This run uses the IHP SG13G2 PDK with a modified .lib file. The gates' delay, capacitance and power values were changed, so the results differ from those of the original IHP SG13G2. The other PDK files (.lef, .gds, wire RC) are unchanged.

**src/rtl/mem_port_arbiter.sv**
```systemverilog
// Shares one single-port synchronous memory between the fetch and data ports.
// Data has priority unless fetch has been starved; read data is steered back a cycle later.
module mem_port_arbiter #(
  parameter int unsigned MEM_DEPTH   = 1024,
  parameter int unsigned IF_MAX_WAIT = 3
) (
  input  logic        clk1,
  input  logic        rst_n,
  input  logic        if_req,
  input  logic [31:0] if_addr,
  output logic        if_gnt,
  output logic        if_rvalid,
  output logic [31:0] if_rdata,
  output logic        if_err,
  input  logic        d_req,
  input  logic        d_we,
  input  logic [31:0] d_addr,
  input  logic [31:0] d_wdata,
  output logic        d_gnt,
  output logic        d_rvalid,
  output logic [31:0] d_rdata,
  output logic        d_err,
  output logic        mem_en,
  output logic        mem_we,
  output logic [31:0] mem_addr,
  output logic [31:0] mem_wdata,
  input  logic [31:0] mem_rdata
);

  typedef enum logic [2:0] {IDLE, RD_IF, RD_D, WR_D, ERR_IF, ERR_D} owner_e;

  owner_e     state;
  logic       err_ld;
  logic [3:0] starve_cnt;
  logic       if_ok, d_ok, if_win;

  assign if_ok  = if_addr < 32'(MEM_DEPTH);
  assign d_ok   = d_addr < 32'(MEM_DEPTH);
  assign if_win = if_req && (!d_req || starve_cnt >= 4'(IF_MAX_WAIT));

  assign if_gnt    = rst_n && if_win;
  assign d_gnt     = rst_n && d_req && !if_win;
  // Out-of-range winners still get their grant but never reach the memory.
  assign mem_en    = (if_gnt && if_ok) || (d_gnt && d_ok);
  assign mem_we    = d_gnt && d_ok && d_we;
  assign mem_addr  = if_gnt ? if_addr : (d_gnt ? d_addr : '0);
  assign mem_wdata = mem_we ? d_wdata : '0;

  always_ff @(posedge clk1) begin
    if (!rst_n) begin
      state      <= IDLE;
      err_ld     <= 1'b0;
      starve_cnt <= '0;
    end else begin
      err_ld <= !d_we;
      if (if_gnt)     state <= if_ok ? RD_IF : ERR_IF;
      else if (d_gnt) state <= !d_ok ? ERR_D : (d_we ? WR_D : RD_D);
      else            state <= IDLE;
      if (if_req && !if_gnt)
        starve_cnt <= (starve_cnt == 4'hf) ? starve_cnt : starve_cnt + 4'd1;
      else
        starve_cnt <= '0;
    end
  end

  // Responses are masked while reset is asserted so an in-flight read is dropped.
  assign if_rvalid = rst_n && (state == RD_IF || state == ERR_IF);
  assign if_err    = rst_n && (state == ERR_IF);
  assign if_rdata  = (rst_n && state == RD_IF) ? mem_rdata : '0;
  assign d_rvalid  = rst_n && (state == RD_D || (state == ERR_D && err_ld));
  assign d_err     = rst_n && (state == ERR_D);
  assign d_rdata   = (rst_n && state == RD_D) ? mem_rdata : '0;

endmodule
```
**config.mk**
```make
export PLATFORM = ihp-sg13g2
export DESIGN_NAME = mem_port_arbiter
export DESIGN_NICKNAME = d
export VERILOG_FILES = /design/src/rtl/mem_port_arbiter.sv
export SDC_FILE = /design/constraint.sdc
export NUM_CORES = 1
export LEC_CHECK = 0
export ABC_AREA = 0
export BUFFER_PORTS_ARGS = -buffer_cell sg13g2_buf_2
export CORE_ASPECT_RATIO = 0.9
export CORE_MARGIN = 22
export CORE_UTILIZATION = 37
export CTS_BUF_LIST = sg13g2_buf_4 sg13g2_buf_8 sg13g2_buf_16
export DETAILED_ROUTE_END_ITERATION = 16
export LIB_FILES = /design/modified/sg13g2_stdcell_typ_1p20V_25C.lib
export PLACE_DENSITY = 0.86
export REMOVE_ABC_BUFFERS = 1
export SYNTH_ARGS = -nofsm -noshare
export SYNTH_HDL_FRONTEND = slang
export SYNTH_SLANG_ARGS = --single-unit
```
**constraint.sdc**
```tcl
create_clock -name clk1 -period 2.9 [get_ports clk1]
set_input_delay 0.29 -clock clk1 [delete_from_list [all_inputs] [get_ports clk1]]
set_output_delay 0.29 -clock clk1 [all_outputs]
set_load 0.01 [all_outputs]
```
**ihp-sg13g2_excerpts/config.mk**
```make
# Excerpt of ihp-sg13g2/config.mk
# A value set with ?= is a default, which the design's own settings replace.
export DONT_USE_CELLS += \
sg13g2_lgcp_1 \
sg13g2_sighold \
sg13g2_slgcp_1 \
sg13g2_dfrbp_2
export CORE_MARGIN ?= 17.5
export PLACE_DENSITY ?= 0.65
export MIN_ROUTING_LAYER    ?= Metal2
export MAX_ROUTING_LAYER    ?= Metal5
```
**ihp-sg13g2_excerpts/tech.lef**
```lef
# Excerpt of ihp-sg13g2/lef/sg13g2_tech.lef
LAYER Metal1
  TYPE ROUTING ;
  DIRECTION HORIZONTAL ;
  PITCH 0.42 ;
  WIDTH 0.16 ;
END Metal1
LAYER Metal2
  TYPE ROUTING ;
  DIRECTION VERTICAL ;
  PITCH 0.48 ;
  WIDTH 0.20 ;
END Metal2
LAYER Metal3
  TYPE ROUTING ;
  DIRECTION HORIZONTAL ;
  PITCH 0.42 ;
  WIDTH 0.20 ;
END Metal3
LAYER Metal4
  TYPE ROUTING ;
  DIRECTION VERTICAL ;
  PITCH 0.48 ;
  WIDTH 0.20 ;
END Metal4
LAYER Metal5
  TYPE ROUTING ;
  DIRECTION HORIZONTAL ;
  PITCH 0.42 ;
  WIDTH 0.20 ;
END Metal5
# Excerpt of ihp-sg13g2/lef/sg13g2_stdcell.lef
SITE CoreSite
  CLASS CORE ;
  SIZE 0.48 BY 3.78 ;
END CoreSite
```
**ihp-sg13g2_excerpts/setRC.tcl**
```tcl
# Excerpt of ihp-sg13g2/setRC.tcl
# kohm/um and pF/um, for estimates until the routed wires are extracted.
set_layer_rc -layer Metal2 -resistance 2.53519E-03 -capacitance 1.69121E-04
set_layer_rc -layer Metal3 -resistance 1.54329E-03 -capacitance 1.82832E-04
set_layer_rc -layer Metal4 -resistance 6.31424E-04 -capacitance 1.66454E-04
set_layer_rc -layer Metal5 -resistance 6.84051E-04 -capacitance 8.57431E-05
set_wire_rc -signal -resistance 2.07259E-03 -capacitance 1.73072E-04
set_wire_rc -clock -resistance 2.48603E-03 -capacitance 1.44812E-04
```
**ihp-sg13g2_excerpts/modified/cells.lib**
```liberty
/* modified .lib: these are not the original PDK's values */
/* An excerpt, not the whole library; the values are the modified ones that the flow read. It holds,
   for a selection of cell families, the type with the most instances after synthesis of run 1. Some
   cells of the worst setup path after synthesis of run 1 are included. Some of that path's arcs
   have their delay table, with only the index points near the path's slews and loads. Of an arc's
   conditions, only those that set its delay on the path are kept. Further tables are examples, with
   their first few index points only. Other cells, attributes and tables are omitted. */
/* /design/modified/sg13g2_stdcell_typ_1p20V_25C.lib (modified) */
library (sg13g2_stdcell_typ_1p20V_25C) {
  delay_model : table_lookup;
  capacitive_load_unit (1,pf);
  leakage_power_unit : "1pW";
  time_unit : "1ns";
  voltage_unit : "1V";
  input_threshold_pct_fall : 50;
  input_threshold_pct_rise : 50;
  nom_voltage : 1.2;
  output_threshold_pct_fall : 50;
  output_threshold_pct_rise : 50;
  slew_lower_threshold_pct_fall : 20;
  slew_lower_threshold_pct_rise : 20;
  slew_upper_threshold_pct_fall : 80;
  slew_upper_threshold_pct_rise : 80;
  power_lut_template (POWER_7x7ds1) {
    variable_1 : input_transition_time;
    variable_2 : total_output_net_capacitance;
  }
  lu_table_template (TIMING_DELAY_7x7ds1) {
    variable_1 : input_net_transition;
    variable_2 : total_output_net_capacitance;
  }
  power_lut_template (passive_POWER_7x1ds1) {
    variable_1 : input_transition_time;
  }
  cell (sg13g2_a21o_1) {
    area : 12.7008;
    cell_leakage_power : 381.493;
    pin (X) {
      direction : "output";
      function : "((A1*A2)+B1)";
      timing () {
        related_pin : "A2";
        timing_sense : positive_unate;
        timing_type : combinational;
        when : "!B1";
        cell_fall (TIMING_DELAY_7x7ds1) {
          index_1 ("0.0186, 0.0966");
          index_2 ("0.001, 0.0234");
          values ( \
            "0.145802, 0.239298", \
            "0.191116, 0.285566" \
          );
        }
      }
    }
    pin (A1) {
      direction : "input";
      capacitance : 0.00230994;
    }
    pin (A2) {
      direction : "input";
      capacitance : 0.00238624;
    }
    pin (B1) {
      direction : "input";
      capacitance : 0.00223689;
    }
  }
  cell (sg13g2_and2_1) {
    area : 9.072;
    cell_leakage_power : 254.579;
    pin (X) {
      direction : "output";
      function : "(A*B)";
      timing () {
        related_pin : "A";
        timing_sense : positive_unate;
        timing_type : combinational;
        cell_rise (TIMING_DELAY_7x7ds1) {
          index_1 ("0.0186, 0.0966, 0.174");
          index_2 ("0.001, 0.0234");
          values ( \
            "0.0596677, 0.121574", \
            "0.0886385, 0.151421", \
            "0.10765, 0.171176" \
          );
        }
      }
      internal_power () {
        related_pin : "B";
        rise_power (POWER_7x7ds1) {
          index_1 ("0.0186, 0.0966, 0.174");
          index_2 ("0.001, 0.0234");
          values ( \
            "0.00731058, 0.00768711", \
            "0.00707993, 0.00741699", \
            "0.00703792, 0.00731889" \
          );
        }
      }
    }
    pin (A) {
      direction : "input";
      capacitance : 0.00274596;
    }
    pin (B) {
      direction : "input";
      capacitance : 0.00273901;
    }
  }
  cell (sg13g2_buf_1) {
    area : 7.2576;
    cell_leakage_power : 264.761;
    pin (X) {
      direction : "output";
      function : "A";
    }
    pin (A) {
      direction : "input";
      capacitance : 0.00242183;
    }
  }
  cell (sg13g2_buf_4) {
    area : 14.5152;
    pin (X) {
      direction : "output";
      function : "A";
      timing () {
        related_pin : "A";
        timing_sense : positive_unate;
        timing_type : combinational;
        cell_fall (TIMING_DELAY_7x7ds1) {
          index_1 ("0.0186, 0.0966");
          index_2 ("0.001, 0.0936");
          values ( \
            "0.086798, 0.176038", \
            "0.138785, 0.229426" \
          );
        }
      }
    }
    pin (A) {
      direction : "input";
      capacitance : 0.0039613;
    }
  }
  cell (sg13g2_buf_8) {
    area : 23.5872;
    pin (X) {
      direction : "output";
      function : "A";
      timing () {
        related_pin : "A";
        timing_sense : positive_unate;
        timing_type : combinational;
        cell_fall (TIMING_DELAY_7x7ds1) {
          index_1 ("0.0186, 0.0966");
          index_2 ("0.001, 0.1872, 0.312");
          values ( \
            "0.0876267, 0.178732, 0.22838", \
            "0.139275, 0.232062, 0.281793" \
          );
        }
      }
    }
    pin (A) {
      direction : "input";
      capacitance : 0.00916538;
    }
  }
  cell (sg13g2_dfrbpq_1) {
    area : 48.9888;
    cell_leakage_power : 1409.02;
    pin (Q) {
      direction : "output";
      function : "IQ";
      timing () {
        related_pin : "CLK";
        timing_sense : non_unate;
        timing_type : rising_edge;
        cell_rise (TIMING_DELAY_7x7ds1) {
          index_1 ("0.0186, 0.0966");
          index_2 ("0.001, 0.0234, 0.039");
          values ( \
            "0.162564, 0.230418, 0.275467", \
            "0.201638, 0.27009, 0.315259" \
          );
        }
      }
    }
    pin (CLK) {
      direction : "input";
      capacitance : 0.00243732;
      internal_power () {
        rise_power (passive_POWER_7x1ds1) {
          index_1 ("0.0186, 0.0966, 0.174");
          values ( \
            "0.0109363, 0.0105539, 0.01058" \
          );
        }
      }
    }
    pin (D) {
      direction : "input";
      capacitance : 0.00124927;
    }
    pin (RESET_B) {
      direction : "input";
      capacitance : 0.00447626;
    }
    ff (IQ,IQN) {
      clear : "RESET_B'";
      clocked_on : "CLK";
      next_state : "D";
    }
  }
  cell (sg13g2_inv_1) {
    area : 5.4432;
    cell_leakage_power : 131.677;
    pin (Y) {
      direction : "output";
      function : "!(A)";
      timing () {
        related_pin : "A";
        timing_sense : negative_unate;
        timing_type : combinational;
        cell_rise (TIMING_DELAY_7x7ds1) {
          index_1 ("0.0186, 0.0966");
          index_2 ("0.001, 0.0234, 0.039");
          values ( \
            "0.0213873, 0.0882928, 0.133262", \
            "0.0414267, 0.132474, 0.179236" \
          );
        }
      }
    }
    pin (A) {
      direction : "input";
      capacitance : 0.0029248;
    }
  }
  cell (sg13g2_nand2_1) {
    area : 7.2576;
    cell_leakage_power : 145.43;
    pin (Y) {
      direction : "output";
      function : "!(A*B)";
    }
    pin (A) {
      direction : "input";
      capacitance : 0.00251076;
    }
    pin (B) {
      direction : "input";
      capacitance : 0.00259096;
    }
  }
  cell (sg13g2_nand3_1) {
    area : 9.072;
    pin (Y) {
      direction : "output";
      function : "!(A*B*C)";
      timing () {
        related_pin : "A";
        timing_sense : negative_unate;
        timing_type : combinational;
        cell_fall (TIMING_DELAY_7x7ds1) {
          index_1 ("0.0186, 0.0966");
          index_2 ("0.001, 0.0234");
          values ( \
            "0.0377795, 0.155009", \
            "0.0597017, 0.18669" \
          );
        }
      }
    }
    pin (A) {
      direction : "input";
      capacitance : 0.0025054;
    }
    pin (B) {
      direction : "input";
      capacitance : 0.00261826;
    }
    pin (C) {
      direction : "input";
      capacitance : 0.00259188;
    }
  }
  cell (sg13g2_nor3_1) {
    area : 9.072;
    cell_leakage_power : 254.825;
    pin (Y) {
      direction : "output";
      function : "!(A+B+C)";
      timing () {
        related_pin : "A";
        timing_sense : negative_unate;
        timing_type : combinational;
        cell_rise (TIMING_DELAY_7x7ds1) {
          index_1 ("0.0186, 0.0966, 0.174");
          index_2 ("0.001, 0.0234, 0.039");
          values ( \
            "0.0698576, 0.250798, 0.375049", \
            "0.0931294, 0.275715, 0.400356", \
            "0.107263, 0.295462, 0.420297" \
          );
        }
      }
      internal_power () {
        related_pin : "C";
        rise_power (POWER_7x7ds1) {
          index_1 ("0.0186, 0.0966, 0.174");
          index_2 ("0.001, 0.0234");
          values ( \
            "0.00216994, 0.00240863", \
            "0.00207133, 0.00225192", \
            "0.00215736, 0.00221118" \
          );
        }
      }
    }
    pin (A) {
      direction : "input";
      capacitance : 0.00222813;
    }
    pin (B) {
      direction : "input";
      capacitance : 0.00223647;
    }
    pin (C) {
      direction : "input";
      capacitance : 0.00214508;
    }
  }
  cell (sg13g2_o21ai_1) {
    area : 9.072;
    cell_leakage_power : 226.686;
    pin (Y) {
      direction : "output";
      function : "!((A1+A2)*B1)";
      timing () {
        related_pin : "A2";
        timing_sense : negative_unate;
        timing_type : combinational;
        cell_rise (TIMING_DELAY_7x7ds1) {
          index_1 ("0.0186, 0.0966, 0.174");
          index_2 ("0.001, 0.0234");
          values ( \
            "0.0456174, 0.168764", \
            "0.06856, 0.196554", \
            "0.0846628, 0.2237" \
          );
        }
      }
    }
    pin (A1) {
      direction : "input";
      capacitance : 0.00320297;
    }
    pin (A2) {
      direction : "input";
      capacitance : 0.00317357;
    }
    pin (B1) {
      direction : "input";
      capacitance : 0.00304915;
    }
  }
  cell (sg13g2_or4_1) {
    area : 14.5152;
    cell_leakage_power : 282.969;
    pin (X) {
      direction : "output";
      function : "(A+B+C+D)";
      timing () {
        related_pin : "A";
        timing_sense : positive_unate;
        timing_type : combinational;
        cell_rise (TIMING_DELAY_7x7ds1) {
          index_1 ("0.0186, 0.0966");
          index_2 ("0.001, 0.0234, 0.039");
          values ( \
            "0.059444, 0.120728, 0.159611", \
            "0.0973544, 0.158504, 0.1974" \
          );
        }
      }
    }
    pin (A) {
      direction : "input";
      capacitance : 0.00188913;
    }
    pin (B) {
      direction : "input";
      capacitance : 0.00182292;
    }
    pin (C) {
      direction : "input";
      capacitance : 0.001799;
    }
    pin (D) {
      direction : "input";
      capacitance : 0.00173907;
    }
  }
  cell (sg13g2_tiehi) {
    area : 7.2576;
    cell_leakage_power : 92.3251;
    pin (L_HI) {
      direction : "output";
      function : "1";
    }
  }
  cell (sg13g2_xnor2_1) {
    area : 14.5152;
    cell_leakage_power : 422.644;
    pin (Y) {
      direction : "output";
      function : "!(A^B)";
      timing () {
        related_pin : "A";
        timing_sense : non_unate;
        timing_type : combinational;
        cell_rise (TIMING_DELAY_7x7ds1) {
          index_1 ("0.0186, 0.0966");
          index_2 ("0.001, 0.0234");
          values ( \
            "0.0756106, 0.259117", \
            "0.113894, 0.30383" \
          );
        }
      }
    }
    pin (A) {
      direction : "input";
      capacitance : 0.00444121;
    }
    pin (B) {
      direction : "input";
      capacitance : 0.00401976;
    }
  }
}
```
The following results are with the modified .lib, not the original.
== The excerpt's cells in the synthesized netlist of run 1 ==
{| class="wikitable"
|+ Instances and area
! library cell !! number !! area (um2)
|-
| and2_1 || 66 || 598.8
|-
| inv_1 || 37 || 201.4
|-
| nand2_1 || 36 || 261.3
|-
| nor3_1 || 35 || 317.5
|-
| nand3_1 || 34 || 308.4
|-
| o21ai_1 || 34 || 308.4
|-
| buf_1 || 21 || 152.4
|-
| dfrbpq_1 || 8 || 391.9
|-
| a21o_1 || 3 || 38.1
|-
| buf_8 || 2 || 47.2
|-
| buf_4 || 2 || 29.0
|-
| or4_1 || 2 || 29.0
|-
| xnor2_1 || 1 || 14.5
|-
| tiehi || 1 || 7.3
|-
| other types (10) || 30 || 310.3
|-
| all cells || 312 || 3,015.5
|}

== Cell delays on the worst setup path before layout of run 1 ==
OpenSTA, ideal clock, no wires.

* Path kind: input port to output port
* Input arrival: 0.2900 ns

{| class="wikitable"
|+ Arc by arc
! library cell !! arc !! edges !! input transition (ns) !! fanout !! output load (pF) !! arc delay (ns) !! arrival at the output (ns)
|-
| nand3_1 || A to Y || rise to fall || 0.0000 || 1 || 0.0038 || 0.0469 || 0.3369
|-
| buf_4 || A to X || fall to fall || 0.0498 || 9 || 0.0223 || 0.1283 || 0.4651
|-
| a21o_1 || A2 to X || fall to fall || 0.0456 || 1 || 0.0038 || 0.1732 || 0.6384
|-
| buf_4 || A to X || fall to fall || 0.0436 || 6 || 0.0228 || 0.1245 || 0.7629
|-
| buf_8 || A to X || fall to fall || 0.0459 || 10 || 0.0293 || 0.1196 || 0.8825
|-
| buf_8 || A to X || fall to fall || 0.0381 || 10 || 0.0291 || 0.1143 || 0.9969
|-
| o21ai_1 || A2 to Y || fall to rise || 0.0376 || 1 || 0.0100 || 0.1012 || 1.0980
|}

* Data arrival time: 1.0980 ns
* Required time: 2.6100 ns
* Path slack: 1.5120 ns

The following results are with the modified .lib, not the original.
==> results.sh, run 1 <==
export IMPL_switching_share_pct=30.0
export IMPL_dp_hpwl_microns=15000
export IMPL_cts_root_to_sink_buffers=2
export IMPL_vias_per_cell=5.00
export IMPL_antenna_cells_inserted=0
export IMPL_route_detailed_wl_per_inst_microns=27.1
export IMPL_worst_path_dominant_cell_family="buffers and inverters"
export IMPL_mappedNetlistArea_sq_um=3020
export IMPL_core_rowCount=22
export IMPL_slew_viol_final=0
export IMPL_ctsRootBufferMaster="sg13g2_buf_4"
export IMPL_overflow=0
export IMPL_floorplan_initialDensity_pct=38.2
export IMPL_p_leak_nw=348
export IMPL_critical_path_cell_chain="nand2_1 -> nand3_1 -> buf_1 -> buf_1 -> buf_1 -> buf_1 -> nand3_1 -> o21ai_1 -> buf_2"
export IMPL_fmax_mhz=496
export IMPL_largest_stage_delay_worst_path_ns=0.24
export IMPL_drv_fanout=0
export IMPL_synth_top_flop_cell="sg13g2_dfrbpq_1"
export IMPL_post_cts_hold_buffer_count=0
export IMPL_clk_latency_ns=0.23
export IMPL_finish_net_count=736
export IMPL_post_synth_cell_area_avg_sq_um=9.67
export IMPL_cts_tree="done"
export IMPL_finalCriticalPeriod_ns=2.02
export IMPL_power_internal_w=0.000238
export IMPL_setup_viol=0
export IMPL_synth_ff_latch_count=8
export IMPL_die_x_microns=139
export IMPL_floorplan_die_area_sq_um=18000
export IMPL_ioPinCount=269
export IMPL_core_sq_um=7900
export IMPL_layout_commonest_cell="sg13g2_buf_2"
export IMPL_crit_buf_inv=5
export IMPL_finish_instance_area_sq_um=5560
export IMPL_cts_clk_slew_worst_paths_ns=0.04
export IMPL_power_sequential_fraction_pct=44.5
export IMPL_period_utilization_post_route_pct=69.5
export IMPL_routed_wirelength_microns=16300
export IMPL_drt_first_pass_iters=4
export IMPL_via_count=3007
export IMPL_critical_path_slowest_cell="sg13g2_buf_1"
export IMPL_cts_buffers=3
export IMPL_netlist_instances=312
export IMPL_crit_path_max_fanout=8
export IMPL_multi_input_comb_area_sq_um=2130
export IMPL_final_hold_violation_count=0
export IMPL_clock_power_share_pct=13.6
export IMPL_grt_use_total_pct=11.7
export IMPL_detailedRoute_firstIterationViolations=161
export IMPL_fin_tns_setup_ns=0
export IMPL_post_cts_gate_resize_count=0
export IMPL_grt_setup_unrepaired="false"
export IMPL_worst_clock_skew_ns=0.000673
export IMPL_power_ir_vdd_worst_mv=1.32
export IMPL_grt_start_max_net_pins=9
export IMPL_synth_warning_count=1
export IMPL_antenna_found_initial=0
export IMPL_layout_cells_most_common_list="sg13g2_buf_2, sg13g2_and2_1, sg13g2_buf_1"
export IMPL_power_density_nw_per_um2=61.3
export IMPL_maximum_capacitance_violations=0
export IMPL_cp_data_required_time_ns=2.61
export IMPL_post_layout_total_power_w=0.000341
export IMPL_dpl_instance_area_sq_um=5520
export IMPL_slew_headroom_pct=89.4
export IMPL_worst_hold_path_type="input pin to register"
export IMPL_worstSetupEndpointType="primary output"
export IMPL_port_buffers=268
export IMPL_globalplace_congestion=0.700
export IMPL_drtAntennaViolNets=0
export IMPL_number_of_global_route_vias_before_repair=3047
export IMPL_crit_top_cell="sg13g2_buf_1"
export IMPL_route_detailed_drc=0
export IMPL_post_cts_setup_buffer_count=0
export IMPL_outcome="completed"
export IMPL_die_h_microns=130
export IMPL_area_growth_syn_to_layout_pct=84.5
export IMPL_final_core_util_pct=70.4
export IMPL_crit_type="register to primary output"
export IMPL_combinationalPowerShare_pct=41.9
export IMPL_worstSetupStartpointType="register"
export IMPL_layout_filler_cells=449
export IMPL_ctsHtreeMaxLevel=1
export IMPL_ff_latch_area_sq_um=392
export IMPL_cts_sinks=8
export IMPL_wire_length_of_the_first_global_routing_pass_microns=23100
export IMPL_netSwitchingPower_w=0.000102
export IMPL_yosys_cell_types_count=24
export IMPL_taps=0
export IMPL_yosysSeqAreaShare_pct=13.0
export IMPL_worstMarginPinSlew_ns=0.265
export IMPL_layout_drive_gt1_share_pct=45.3
export IMPL_cp_arrival_ns=1.73
==> cells in the mapped netlist, types with 3 or more instances <==
cell / number / share of area, %
sg13g2_a21o_1: 3 / 1.3
sg13g2_nand3_1: 34 / 10
sg13g2_nor4_1: 10 / 3.6
sg13g2_nor3_1: 35 / 11
sg13g2_nor2_1: 5 / 1.2
sg13g2_and3_1: 3 / 1.3
sg13g2_o21ai_1: 34 / 10
sg13g2_and2_1: 66 / 20
sg13g2_buf_2: 5 / 1.5
sg13g2_dfrbpq_1: 8 / 13
sg13g2_nand2_1: 36 / 8.7
sg13g2_buf_1: 21 / 5.1
sg13g2_inv_1: 37 / 6.7
==> worst min-delay path, delay by kind of cell <==
family | cells | cell delay [ns]
buffers and inverters | 1 | 0.09
and+or+nand+nor | 2 | 0.07
==> final cells by class <==
| cell class | count | area share, % |
|---|---|---|
| tie cells | 10 | 1.30 |
| flip-flops and latches | 8 | 7.04 |
| multi-input cells | 235 | 38.3 |
| inverters | 37 | 3.62 |
| clock buffers | 3 | 0.783 |
| repair buffers | 308 | 48.9 |
==> metrics by stage <==
step,setup slack (ns),hold WS [ns],instances
after CTS,0.918,0.254,601
after floorplan,0.589,0.248,290
after global routing,0.742,0.257,601
after detailed placement,1.01,0.287,598
after global placement,1.05,0.258,598
final,0.883,0.257,601
==> registers in the layout, indices dropped and copies added, names as in the netlist <==
| signal | flops |
|---|---|
| starve_cnt | 4 |
| state | 3 |
| err_ld | 1 |
==> cells by family after synthesis <==
group           share of synthesized area, %
simple gates                            58.3
buf+inv                                 15.8
compound gates                          12.0
flops                                   13.0
other cells                            0.481
xor+xnor                               0.481
==> layer usage <==
metal	vias to the layer above	track usage [%]	routed length [microns]
Metal4	0	0.458	474
Metal2	1338	25.2	7090
Metal1	1589	-	-
Metal5	-	0	0
Metal3	80	21.6	8750
==> power groups by stage <==
stage	clock network, W	registers, W	logic [W]
after floorplan	0	0.000153	0.0000481
after global placement	0	0.000153	0.000137
after CTS	0.0000487	0.000152	0.000141
after detailed placement	0	0.000154	0.000140
final	0.0000463	0.000152	0.000143
after global routing	0.0000537	0.000152	0.000157
==> worst paths after layout <==
path / from / to / slack (ns) / depth (start not counted)
worst min-delay path: d_req / starve_cnt[1]$_SDFFE_PN0N_ / 0.26 / 3
worst max-delay path: starve_cnt[0]$_SDFFE_PN0N_ / mem_addr[27] / 0.88 / 9
worst max register to register: starve_cnt[0]$_SDFFE_PN0N_ / state[2]$_SDFF_PN0_ / 1.79 / 5
worst min register to register: starve_cnt[0]$_SDFFE_PN0N_ / starve_cnt[0]$_SDFFE_PN0N_ / 0.30 / 1
No activity file was read; power rests on OpenSTA's default activity.
==> run 2, diff against run 1 <==
- CORE_UTILIZATION: 37 -> 34
- PLACE_DENSITY: 0.86 -> 0.8
- clock period: 2.9 -> 1.9 ns (I/O delays scaled with it)
The following results are with the modified .lib, not the original.
==> run 2 against run 1 <==
Register-to-register slack worse by 1.1 ns. Sequential cell count stayed put. Core utilization decreased by 5.1 points. Clock skew rose by 0.00055 ns. Die area increased by 5.9%. Final cell count up 1.0%. Largest power group unchanged. Setup slack got worse by 0.73 ns. Sequential power rose by 52%.
==> results.sh, run 2 (synthesis gave the netlist of run 1 again) <==
export IMPL_place_inst=604
export IMPL_period_utilization_post_route_pct=91.9
export IMPL_worst_hold_path_type="input pin to register"
export IMPL_worstSetupStartpointType="register"
export IMPL_largest_registers="starve_cnt: 4 flops, state: 3 flops, err_ld: 1 flops"
export IMPL_cts_buffers=3
export IMPL_die_h_microns=133
export IMPL_layout_drive_gt1_share_pct=45.6
export IMPL_core_sq_um=8600
export IMPL_dp_hpwl_microns=15600
export IMPL_worstMarginPinSlew_ns=0.216
export IMPL_port_buffers=268
export IMPL_route_detailed_drc=0
export IMPL_cts_sinks=8
export IMPL_crit_type="register to primary output"
export IMPL_drv_fanout=0
export IMPL_overflow=0
export IMPL_cp_arrival_ns=1.56
export IMPL_clk_latency_ns=0.23
export IMPL_p_leak_nw=411
export IMPL_core_rowCount=23
export IMPL_post_cts_setup_buffer_count=0
export IMPL_ioPinCount=269
export IMPL_floorplan_initialDensity_pct=35.1
export IMPL_largest_stage_delay_worst_path_ns=0.30
export IMPL_slew_headroom_pct=91.4
export IMPL_routed_wirelength_microns=17000
export IMPL_die_x_microns=143
export IMPL_wire_length_of_the_first_global_routing_pass_microns=23100
export IMPL_crit_path_max_fanout=8
export IMPL_worst_clock_skew_ns=0.00122
export IMPL_cp_data_required_time_ns=1.71
export IMPL_detailedRoute_firstIterationViolations=138
export IMPL_via_count=3061
export IMPL_maximum_capacitance_violations=0
export IMPL_floorplan_die_area_sq_um=19100
export IMPL_drt_first_pass_iters=4
export IMPL_vias_per_cell=5.04
export IMPL_layout_cells_most_common_list="sg13g2_buf_2, sg13g2_and2_1, sg13g2_buf_1"
export IMPL_antenna_cells_inserted=0
export IMPL_critical_path_slowest_cell="sg13g2_a21o_2"
export IMPL_finalCriticalPeriod_ns=1.75
export IMPL_slew_viol_final=0
export IMPL_power_ir_vdd_worst_mv=1.32
export IMPL_ctsHtreeMaxLevel=1
export IMPL_grt_setup_unrepaired="false"
export IMPL_globalplace_congestion=0.648
export IMPL_critical_path_cell_chain="nor2_2 -> nand3_1 -> a21o_2 -> buf_2 -> buf_1 -> nor3_1 -> buf_2"
export IMPL_number_of_global_route_vias_before_repair=3017
export IMPL_cts_clk_slew_worst_paths_ns=0.05
export IMPL_multi_input_comb_area_sq_um=2140
export IMPL_ctsRootBufferMaster="sg13g2_buf_4"
export IMPL_cts_root_to_sink_buffers=2
export IMPL_power_density_nw_per_um2=93.7
export IMPL_antenna_found_initial=0
export IMPL_fin_tns_setup_ns=0
export IMPL_grt_start_max_net_pins=9
export IMPL_largest_register_ffs=4
export IMPL_grt_use_total_pct=11.3
export IMPL_taps=0
export IMPL_worstSetupEndpointType="primary output"
export IMPL_route_detailed_wl_per_inst_microns=28.0
export IMPL_finish_net_count=742
export IMPL_final_hold_violation_count=0
export IMPL_cts_tree="done"
export IMPL_drtAntennaViolNets=0
export IMPL_fin_cells=607
export IMPL_area_growth_syn_to_layout_pct=86.3
export IMPL_layout_commonest_cell="sg13g2_buf_2"
export IMPL_setup_viol=0
export IMPL_regMostFlops="starve_cnt"
export IMPL_ff_latch_area_sq_um=392
export IMPL_fmax_mhz=573
export IMPL_outcome="completed"
export IMPL_layout_filler_cells=518
export IMPL_crit_top_cell="sg13g2_buf_2"
==> run 2: changes by cell type in the layout (fill, tap and decap cells not counted), sizes merged <==
| cell | before | now |
|---|---|---|
| buf | 311 | 317 |
==> run 2: final timing paths <==
path                               from                          to  slack [ns]  depth (start not counted)
min reg2reg  starve_cnt[0]$_SDFFE_PN0N_  starve_cnt[0]$_SDFFE_PN0N_        0.28                          1
min                               d_req  starve_cnt[0]$_SDFFE_PN0N_        0.15                          3
max reg2reg  starve_cnt[2]$_SDFFE_PN0N_         state[2]$_SDFF_PN0_        0.74                          5
max          starve_cnt[2]$_SDFFE_PN0N_               mem_wdata[13]        0.15                          7
==> run 2: through the flow <==
stage	setup WS [ns]	hold slack, ns	power (W)	cell area (sq um)	utilization, %
2_1_floorplan	-0.253	0.242	0.000307	2800	-
6_report	0.154	0.147	0.000527	5620	65.3
3_3_place_gp	0.301	0.258	0.000446	5560	64.7
3_5_place_dp	0.257	0.267	0.000453	5570	64.8
5_1_grt	0.0180	0.153	0.000556	5620	65.3
4_1_cts	0.0905	0.142	0.000526	5610	65.3
==> run 2: repair_timing <==
action,4_1_cts,5_1_grt
gates resized for setup,0,2
endpoints found under the setup margin,0,12
hold buffers,0,0
==> run 2: layer usage <==
layer	track usage (%)	vias to the layer above	routed length [microns]
Metal4	0.147	6	408
Metal5	0	-	26
Metal3	21.5	66	9490
Metal1	-	1604	-
Metal2	23.6	1385	7080
==> run 2: where the power goes <==
part / total (W) / internal [W] / switching [W]
Clock: 0.0000721 / 0.0000396 / 0.0000322
Sequential: 0.000231 / 0.000230 / 0.00000178
Combinational: 0.000223 / 0.0000961 / 0.000127
Total: 0.000527 / 0.000365 / 0.000161
==> run 2: final cells by class <==
class	instances	area share (%)
Clock buffer	3	0.775
Inverter	37	3.59
Multi-Input combinational cell	235	38.0
Sequential cell	8	6.98
Tie cell	10	1.29
Timing Repair Buffer	314	49.4
==> run 2: worst max-delay path, delay by kind of cell, from the launching register on <==
family | cells | cell delay, ns
simple gates | 3 | 0.29
compound gates | 1 | 0.30
flops | 1 | 0.19
buf+inv | 3 | 0.56
==> run 3, diff against run 2 <==
- PLACE_DENSITY: 0.8 -> 0.89
The following results are with the modified .lib, not the original.
==> run 3 against run 2 <==
Clock power up 2%. Fmax down 1.9%. Final cell count down 0.66%. Critical endpoint is now mem_wdata[17]. Sequential power about the same. Highest routed layer is now Metal4.
==> results.sh, run 3 (synthesis gave the netlist of run 1 again) <==
export IMPL_grt_use_total_pct=11.5
export IMPL_cp_arrival_ns=1.59
export IMPL_largest_register_ffs=4
export IMPL_drtAntennaViolNets=0
export IMPL_post_cts_hold_buffer_count=0
export IMPL_final_hold_violation_count=0
export IMPL_power_density_nw_per_um2=93.9
export IMPL_length_of_routed_metal3_wiring_microns=9000
export IMPL_clk_latency_ns=0.23
export IMPL_floorplan_die_area_sq_um=19100
export IMPL_worstSetupEndpointType="primary output"
export IMPL_wire_length_the_detailed_router_placed_on_metal2_microns=7420
export IMPL_fin_cells=603
export IMPL_timing_reg2reg_worst_path_depth=6
export IMPL_place_inst=598
export IMPL_cp_data_required_time_ns=1.71
export IMPL_detailedRoute_firstIterationViolations=188
export IMPL_taps=0
export IMPL_layout_drive_gt1_share_pct=46.1
export IMPL_whs_path_depth=3
export IMPL_reg2reg_setup_slack_ns=0.68
export IMPL_die_h_microns=133
export IMPL_routed_wirelength_microns=17100
export IMPL_antenna_found_initial=0
export IMPL_largest_registers="starve_cnt: 4 flops, state: 3 flops, err_ld: 1 flops"
export IMPL_worst_hold_path_type="input pin to register"
export IMPL_route_detailed_drc=0
export IMPL_core_sq_um=8600
export IMPL_core_rowCount=23
export IMPL_grt_setup_unrepaired="false"
export IMPL_wire_length_of_the_first_global_routing_pass_microns=23200
export IMPL_final_worst_hold_slack_ns=0.144
export IMPL_dp_hpwl_microns=15700
export IMPL_antenna_cells_inserted=0
export IMPL_finalCriticalPeriod_ns=1.78
export IMPL_r2r_start="starve_cnt[0]$_SDFFE_PN0N_"
export IMPL_slew_viol_final=0
export IMPL_cts_buffers=3
export IMPL_cts_clk_slew_worst_paths_ns=0.05
export IMPL_globalplace_congestion=0.671
export IMPL_power_ir_vdd_worst_mv=0.592
export IMPL_number_of_global_route_vias_before_repair=2970
export IMPL_ctsRootBufferMaster="sg13g2_buf_4"
export IMPL_regMostFlops="starve_cnt"
export IMPL_die_x_microns=143
export IMPL_finish_net_count=738
export IMPL_grt_start_max_net_pins=9
export IMPL_ctsHtreeMaxLevel=1
export IMPL_vias_per_cell=5.08
export IMPL_setup_viol=0
export IMPL_cts_tree="done"
export IMPL_slew_headroom_pct=82.8
export IMPL_worst_clock_skew_ns=0.00267
export IMPL_hold_path_startpoint="d_req"
export IMPL_area_growth_syn_to_layout_pct=85.6
export IMPL_maximum_capacitance_violations=0
export IMPL_p_leak_nw=418
export IMPL_via_count=3061
export IMPL_worst_hold_path_endpoint="starve_cnt[0]$_SDFFE_PN0N_"
export IMPL_port_buffers=268
export IMPL_period_utilization_post_route_pct=93.7
export IMPL_layout_cells_most_common_list="sg13g2_buf_2, sg13g2_and2_1, sg13g2_inv_1, sg13g2_buf_1, sg13g2_nand2_1"
export IMPL_metal4_length_microns=660
export IMPL_ioPinCount=269
export IMPL_cts_root_to_sink_buffers=2
export IMPL_cts_sinks=8
export IMPL_layout_commonest_cell="sg13g2_buf_2"
export IMPL_floorplan_initialDensity_pct=35.1
export IMPL_route_detailed_wl_per_inst_microns=28.3
export IMPL_crit_type="register to primary output"
export IMPL_worstSetupStartpointType="register"
export IMPL_drt_first_pass_iters=4
export IMPL_worstMarginPinSlew_ns=0.430
export IMPL_crit_path_max_fanout=8
export IMPL_drv_fanout=0
export IMPL_layout_filler_cells=503
export IMPL_outcome="completed"
export IMPL_overflow=0
export IMPL_fmax_mhz=562
export IMPL_final_core_util_pct=65.1
export IMPL_timing_rr_end="state[2]$_SDFF_PN0_"
==> run 3: cell count changes in the layout (fill, tap and decap cells not counted), sizes merged <==
cell | previous run | this run
buf | 317 | 313
==> run 3: worst max path at each step <==
stage,startpoint,end,slack (ns)
after global routing,starve_cnt[0]$_SDFFE_PN0N_,mem_wdata[17],0.03
final,starve_cnt[0]$_SDFFE_PN0N_,mem_wdata[17],0.12
after global placement,d_req,mem_wdata[17],0.27
after floorplan,starve_cnt[2]$_SDFFE_PN0N_,mem_we,-0.25
after detailed placement,d_addr[20],mem_wdata[20],0.22
after CTS,starve_cnt[0]$_SDFFE_PN0N_,mem_wdata[5],0.02
==> run 3: critical path, cell delays in order, from the launching register on <==
cell             delay (ns)
sg13g2_dfrbpq_1        0.21
sg13g2_nand2_1         0.04
sg13g2_nand3_1         0.12
sg13g2_a21o_2          0.27
sg13g2_buf_1           0.19
sg13g2_buf_2           0.19
sg13g2_nor3_1          0.16
sg13g2_buf_2           0.18
==> run 3: timing repair <==
action	4_1_cts	5_1_grt
endpoints found under the setup margin	0	35
setup buffers	0	2
resized for setup	0	3
==> run 3: per-layer routing <==
layer   share of wire (%)  vias up  global-route usage, %
Metal1                  -     1591                      -
Metal2                 43     1358                   26.0
Metal4                3.9        0                  0.147
Metal3                 53      112                   20.4
Metal5                  0        -                      0
==> run 3: cell type report <==
| cell class | count | area (sq um) | area share [%] |
|---|---|---|---|
| Clock buffer | 3 | 43.5 | 0.778 |
| Inverter | 37 | 201 | 3.60 |
| Sequential cell | 8 | 392 | 7.00 |
| Multi-Input combinational cell | 235 | 2140 | 38.2 |
| Tie cell | 10 | 72.6 | 1.30 |
| Timing Repair Buffer | 310 | 2750 | 49.2 |
==> run 3: through the flow <==
step	instance area [sq um]	setup TNS [ns]	total power (W)	setup slack (ns)
after floorplan	2800	-15.61	0.000307	-0.253
after global placement	5530	0	0.000443	0.266
after detailed placement	5530	0	0.000451	0.221
after CTS	5570	0	0.000524	0.0193
after global routing	5600	0	0.000557	0.0261
final	5600	0	0.000526	0.120
==> run 3: report_power, final <==
| part | internal, W | switching, W |
|---|---|---|
| registers | 0.000230 | 0.00000208 |
| clock network | 0.0000396 | 0.0000337 |
| logic | 0.0000956 | 0.000124 |
| total | 0.000365 | 0.000160 |
